===== src/rtl/spi_ram_ctrl_p_if.sv =====
// SPI-side frame/response bundle for spi_ram_ctrl_p.
// master = SPI slave front end, slave = RAM controller.
interface spi_ram_ctrl_p_if #(
  parameter int DATA_W = 8
);
  logic [DATA_W+1:0] din;
  logic              rx_valid;
  logic              tx_ack;
  logic [DATA_W-1:0] dout;
  logic              tx_valid;
  logic              rd_drop;

  modport master (
    output din, rx_valid, tx_ack,
    input  dout, tx_valid, rd_drop
  );

  modport slave (
    input  din, rx_valid, tx_ack,
    output dout, tx_valid, rd_drop
  );
endinterface


===== src/rtl/spi_ram_ctrl_p.sv =====
// Command-decoded single-port RAM behind the SPI slave; read data held on tx_valid until tx_ack.
// Optional SPI_RAM_AUTO_INC_EN: post-increment wr_addr/rd_addr for burst transfers.
module spi_ram_ctrl_p #(
  parameter int DATA_W    = 8,
  parameter int ADDR_W    = 8,
  parameter int MEM_DEPTH = 256
) (
  input  logic              clk,
  input  logic              rst_n,
  spi_ram_ctrl_p_if.slave   bus
);

  localparam logic [ADDR_W:0] DEPTH_L = (ADDR_W+1)'(MEM_DEPTH);

  typedef enum logic [1:0] {
    IDLE  = 2'd0,
    FETCH = 2'd1,
    HOLD  = 2'd2
  } state_t;

  state_t state, state_nxt;

  logic [1:0]        cmd;
  logic [DATA_W-1:0] payload;
  logic [DATA_W-1:0] mem [MEM_DEPTH];
  logic [ADDR_W-1:0] wr_addr, rd_addr;
  logic [DATA_W-1:0] rd_word;
  logic              cmd_wa, cmd_wr, cmd_ra, cmd_rd;
  logic              rd_accept, rd_drop_nxt;
  logic              wr_in_range, rd_in_range;

  assign cmd     = bus.din[DATA_W+1:DATA_W];
  assign payload = bus.din[DATA_W-1:0];

  always_comb begin
    cmd_wa      = bus.rx_valid && (cmd == 2'b00);
    cmd_wr      = bus.rx_valid && (cmd == 2'b01);
    cmd_ra      = bus.rx_valid && (cmd == 2'b10);
    cmd_rd      = bus.rx_valid && (cmd == 2'b11);
    wr_in_range = ({1'b0, wr_addr} < DEPTH_L);
    rd_in_range = ({1'b0, rd_addr} < DEPTH_L);
  end

`ifdef SPI_RAM_AUTO_INC_EN
  // Wrap at MEM_DEPTH; out-of-range addresses fall through the natural 2**ADDR_W wrap.
  function automatic logic [ADDR_W-1:0] addr_inc(input logic [ADDR_W-1:0] a);
    logic [ADDR_W:0] s;
    s = {1'b0, a} + {{ADDR_W{1'b0}}, 1'b1};
    return (s == DEPTH_L) ? '0 : s[ADDR_W-1:0];
  endfunction
`endif

  always_comb begin
    state_nxt   = state;
    rd_accept   = 1'b0;
    rd_drop_nxt = 1'b0;
    case (state)
      IDLE: begin
        if (cmd_rd) begin
          rd_accept = 1'b1;
          state_nxt = FETCH;
        end
      end
      FETCH: begin
        rd_drop_nxt = cmd_rd;
        state_nxt   = HOLD;
      end
      HOLD: begin
        rd_drop_nxt = cmd_rd;
        if (bus.tx_ack) state_nxt = IDLE;
      end
      default: state_nxt = IDLE;
    endcase
  end

  always_ff @(posedge clk) begin
    if (!rst_n) state <= IDLE;
    else        state <= state_nxt;
  end

  // Memory is deliberately not reset.
  always_ff @(posedge clk) begin
    if (rst_n && cmd_wr && wr_in_range) mem[wr_addr] <= payload;
  end

  always_ff @(posedge clk) begin
    if (!rst_n) begin
      bus.dout     <= '0;
      bus.tx_valid <= 1'b0;
      bus.rd_drop  <= 1'b0;
      wr_addr      <= '0;
      rd_addr      <= '0;
      rd_word      <= '0;
    end else begin
      bus.rd_drop <= rd_drop_nxt;

      // Captured at acceptance so a write during FETCH cannot alter the returned word.
      if (rd_accept) rd_word <= rd_in_range ? mem[rd_addr] : '0;

      if (state == FETCH) begin
        bus.dout     <= rd_word;
        bus.tx_valid <= 1'b1;
      end else if ((state == HOLD) && bus.tx_ack) begin
        bus.tx_valid <= 1'b0;
      end

      if (cmd_wa) wr_addr <= payload[ADDR_W-1:0];
`ifdef SPI_RAM_AUTO_INC_EN
      else if (cmd_wr) wr_addr <= addr_inc(wr_addr);
`endif

      if (cmd_ra) rd_addr <= payload[ADDR_W-1:0];
`ifdef SPI_RAM_AUTO_INC_EN
      else if (rd_accept) rd_addr <= addr_inc(rd_addr);
`endif
    end
  end

endmodule


===== src/flat_wrapper.sv =====
// flat-port wrapper written by rule: the top's interface ports become plain ports
module spi_ram_ctrl_p_flat 
#(
  parameter int DATA_W    = 8,
  parameter int ADDR_W    = 8,
  parameter int MEM_DEPTH = 256
)
  (clk, rst_n, bus_din, bus_rx_valid, bus_tx_ack, bus_dout, bus_tx_valid, bus_rd_drop);
  spi_ram_ctrl_p_if #(.DATA_W(DATA_W)) bus_i ();
  input  logic clk;
  input  logic rst_n;
  input wire logic [$bits(bus_i.din)-1:0] bus_din;
  input wire logic [$bits(bus_i.rx_valid)-1:0] bus_rx_valid;
  input wire logic [$bits(bus_i.tx_ack)-1:0] bus_tx_ack;
  output wire logic [$bits(bus_i.dout)-1:0] bus_dout;
  output wire logic [$bits(bus_i.tx_valid)-1:0] bus_tx_valid;
  output wire logic [$bits(bus_i.rd_drop)-1:0] bus_rd_drop;
  assign bus_i.din = bus_din;
  assign bus_i.rx_valid = bus_rx_valid;
  assign bus_i.tx_ack = bus_tx_ack;
  assign bus_dout = bus_i.dout;
  assign bus_tx_valid = bus_i.tx_valid;
  assign bus_rd_drop = bus_i.rd_drop;
  spi_ram_ctrl_p #(.DATA_W(DATA_W), .ADDR_W(ADDR_W), .MEM_DEPTH(MEM_DEPTH)) u_core (.clk(clk), .rst_n(rst_n), .bus(bus_i));
endmodule

===== config.mk =====
export PLATFORM = asap7
export DESIGN_NAME = spi_ram_ctrl_p_flat
export DESIGN_NICKNAME = d
export VERILOG_FILES = /design/src/rtl/spi_ram_ctrl_p_if.sv /design/src/rtl/spi_ram_ctrl_p.sv /design/src/flat_wrapper.sv
export SDC_FILE = /design/constraint.sdc
export NUM_CORES = 2
export LEC_CHECK = 0
export BUFFER_PORTS_ARGS = -buffer_cell BUFx4_ASAP7_75t_R
export CORE_AREA = 1 1 68 68.2
export CORNER = WC
export DETAILED_ROUTE_END_ITERATION = 12
export DIE_AREA = 0 0 69 69.2
export PLACE_DENSITY = 0.48
export RECOVER_POWER = 50
export SYNTH_ARGS = -nofsm -noshare
export SYNTH_HDL_FRONTEND = slang
export SYNTH_SLANG_ARGS = --single-unit

===== constraint.sdc =====
# times in ps, capacitances in fF
create_clock -name clk -period 770 [get_ports clk]
set_input_delay 38.5 -clock clk [delete_from_list [all_inputs] [get_ports clk]]
set_output_delay 38.5 -clock clk [all_outputs]
set_load 0.5 [all_outputs]

==> impl_metrics.toml <==
[cells_and_area]
utilization = 0.3282
area_growth_pct = 2.910
nets = 10410
fillers = 19650
drive_above_1_share = 0.3308
diodes = 0

[synthesis]
synth_area_per_cell_um2 = 0.1293
synth-seq-cells = 2084
synth_xor_area_frac = 0.0001122
synth.top_cell.area_share = 0.4250
syn_inst = 11060
ys.flop_type = "DFFHQNx1"
synth.distinct_cells = 41
yosys.area_share.simple = 0.2217
yosysSeqAreaShare = 0.4250
ys_warn_count = 1
syn_nets = 11070
synth_area_um2 = 1430
yosysTopAreaCell = "DFFHQNx1"
ys_top_cells_by_area = "DFFHQNx1 42%, NAND2x1 10%, OA21x2 9.3%"
synth_comb_area_leader = "compound AO/OA/AOI/OAI gates"
yosys.area_share.adder = 0
async_reset_ff_frac = 0
synth_compound_area_frac = 0.2771

[power_and_ir_drop]
p_leak_nw = 20650
peakVddDrop_mv = 2.421
power_density_nw_per_um2 = 3751
power_w = 0.005519

[detailed_routing]
wl_m4_mm = 3.535
wire_per_inst_um = 3.713
dr.pass1.iters = 4
viasPerCell = 8.789
first_iter_violations = 2088
m3_length_mm = 19.95
wl_mm = 41.76
vias = 98830
drc_errors = 0
ant_nets = 0
wl_m2_mm = 17.59

[worst_hold_path]
hold_class = "primary input to register"

[die]
initial_core_util = 0.3189
io_pins = 24
die_h_um = 69.20
die_w_um = 69
die-area_um2 = 4775
core.rowCount = 248
core-area_um2 = 4484

[clocking]
clk_pin_slew_ps = 23
clk_latency_ps = 177
cts_max_level = 3
cts_tree = "built"
clock_sinks = 2084
cts_inserted_buffers = 123
clk_path_buf_depth = 4
cts_root_buf = "BUFx16f"

[grt]
first_global_vias = 82860
m2_usage = 0.2481
grt_max_degree = 91
grt_pass1_wl_mm = 57.80
gr-max-usage-layer = "M2"
overflow = 0
grt_usage = 0.1004
grt_use_m3 = 0.2039
use_m4 = 0.02318

[timing]
max_freq_ghz = 1.346
tns_ps = 0
max_slew.worst_pin.slew_ps = 333.5
finalWorstSetupSlack_ps = 27.02
rsz0062_at_grt = "false"
fin_crit_ps = 743.0
maxSlewHeadroom = -0.04230
hold_violations = 0
hold_ws_ps = 31.01
setup_viol = 0
finalCritPeriodShare = 0.9649
drv_slew = 35
fin_worst_skew_ps = 19.00

[setup_path]
end_kind = "register"
cp.required_ps = 918
cp.arrival_ps = 891
worstSetupPathType = "register to register"
start_kind = "register"
worstPathMaxFanout = 43

[placed_design]
pre_cts_slack_ps = 14.87
gp_congestion = 0.5695
place_hpwl_mm = 25.79
portBuffers = 23

[outcome]
status = "finished with violations"
violations = "slew limit"

[flow_run]
cap_violations = 0
==> final timing paths <==
kind	slack [ps]	endpoint	from	depth (start not counted)
min reg2reg	76	u_core.mem[78][6]$_DFFE_PP_	u_core.mem[78][6]$_DFFE_PP_	1
min	31	u_core.mem[83][6]$_DFFE_PP_	bus_din[6]	4
max reg2reg	27	u_core.rd_word[1]$_SDFFE_PN0P_	u_core.rd_addr[0]$_SDFFE_PN0P_	11
max	27	u_core.rd_word[1]$_SDFFE_PN0P_	u_core.rd_addr[0]$_SDFFE_PN0P_	11
==> cell families after synthesis <==
family	count (synthesis)
buf+inv	1642
xor+xnor	1
compound gates	3726
flops	2084
simple gates	3602
==> power by group <==
group          switching [W]  internal (W)
Combinational       0.000270      0.000197
Sequential         0.0000247       0.00258
Clock               0.000941       0.00149
Total                0.00124       0.00426
==> critical path, cell delays in order (launching register included) <==
cell,delay [ps]
DFFHQNx3,119
BUFx6f,53
BUFx6f,49
BUFx6f,68
AND2x2,52
AO21x1,33
OA22x2,39
OA211x2,55
OA31x2,39
AO32x1,56
AOI211x1,58
AO221x1,53
==> cell usage after synthesis (all sizes together) (2+ instances only) <==
cell    number
INV        456
NOR2       783
OR3         76
AND4        12
AND3       122
BUF       1186
AND2       437
NAND3        3
NAND2     1693
OA21      1298
AO32        16
OR2        387
OAI21      123
OA221       33
OR4         81
AND5         2
AOI21       14
DFFHQN    2084
AO221       63
AO222        5
OAI22       31
OA33        50
OA22        17
AO33        13
OA211      583
AO21      1318
OA31         5
AOI211     154
OR5          5
==> layer usage <==
| metal | vias to the layer above | part of all wire |
|---|---|---|
| M7 | - | 0 |
| M6 | 0 | 0 |
| M5 | 0 | 0.016 |
| M4 | 352 | 0.085 |
| M3 | 5173 | 0.48 |
| M2 | 57640 | 0.42 |
| M1 | 35670 | - |
==> flip-flops by register name (all words and copies together) (netlist names) <==
| register | count |
|---|---|
| u_core.mem | 2048 |
| u_core.bus.rd_drop | 1 |
| u_core.rd_addr | 8 |
| u_core.wr_addr | 8 |
| u_core.state | 2 |
| u_core.rd_word | 8 |
| u_core.bus.dout | 8 |
| u_core.bus.tx_valid | 1 |
==> cell type report <==
cell class / instances / area (um^2) / area share
clock buffers: 194 / 65.06 / 0.04421
clock inverters: 30 / 3.106 / 0.002110
inverters: 456 / 20.62 / 0.01401
multi-input cells: 7329 / 713.4 / 0.4848
flip-flops and latches: 2084 / 607.8 / 0.4131
well taps: 746 / 21.75 / 0.01478
repair buffers: 406 / 39.79 / 0.02704
==> layout by cell type (no fill, tap or decap), types with 20 or more instances in the layout <==
cell      Yosys  final
OA221x2      33     33
AOI211x1    154    154
OAI22x1      31     31
AND3x1      122    122
BUFx4f        5     25
OR4x1        81     81
NAND2x1    1692   1692
NOR2x1      783    783
BUFx5         0     49
AO21x1     1318   1318
OA33x2       50     50
OA21x2     1298   1298
AO221x1      63     63
BUFx3        89     52
OR3x1        76     76
OAI21x1     123    123
OR2x2       387    387
BUFx2      1084    220
BUFx6f        6     73
AND2x2      437    437
BUFx10        0     28
INVx3         0     20
INVx1       453    450
BUFx24        0    123
DFFHQNx1   2084   2079
OA211x2     583    583
==> through the flow <==
stage          instances  cell area (um^2)
2_1_floorplan      11060              1430
6_report           11250              1472
4_1_cts            11240              1472
5_1_grt            11250              1472
3_5_place_dp       10970              1400
3_3_place_gp       10970              1400
==> what timing repair did <==
item | CTS | global route
hold buffers | 46 | 0
setup buffers | 0 | 1
endpoints found under the setup margin | 0 | 2
hold endpoints to repair | 495 | 0
(Power assumes the default switching activity.)
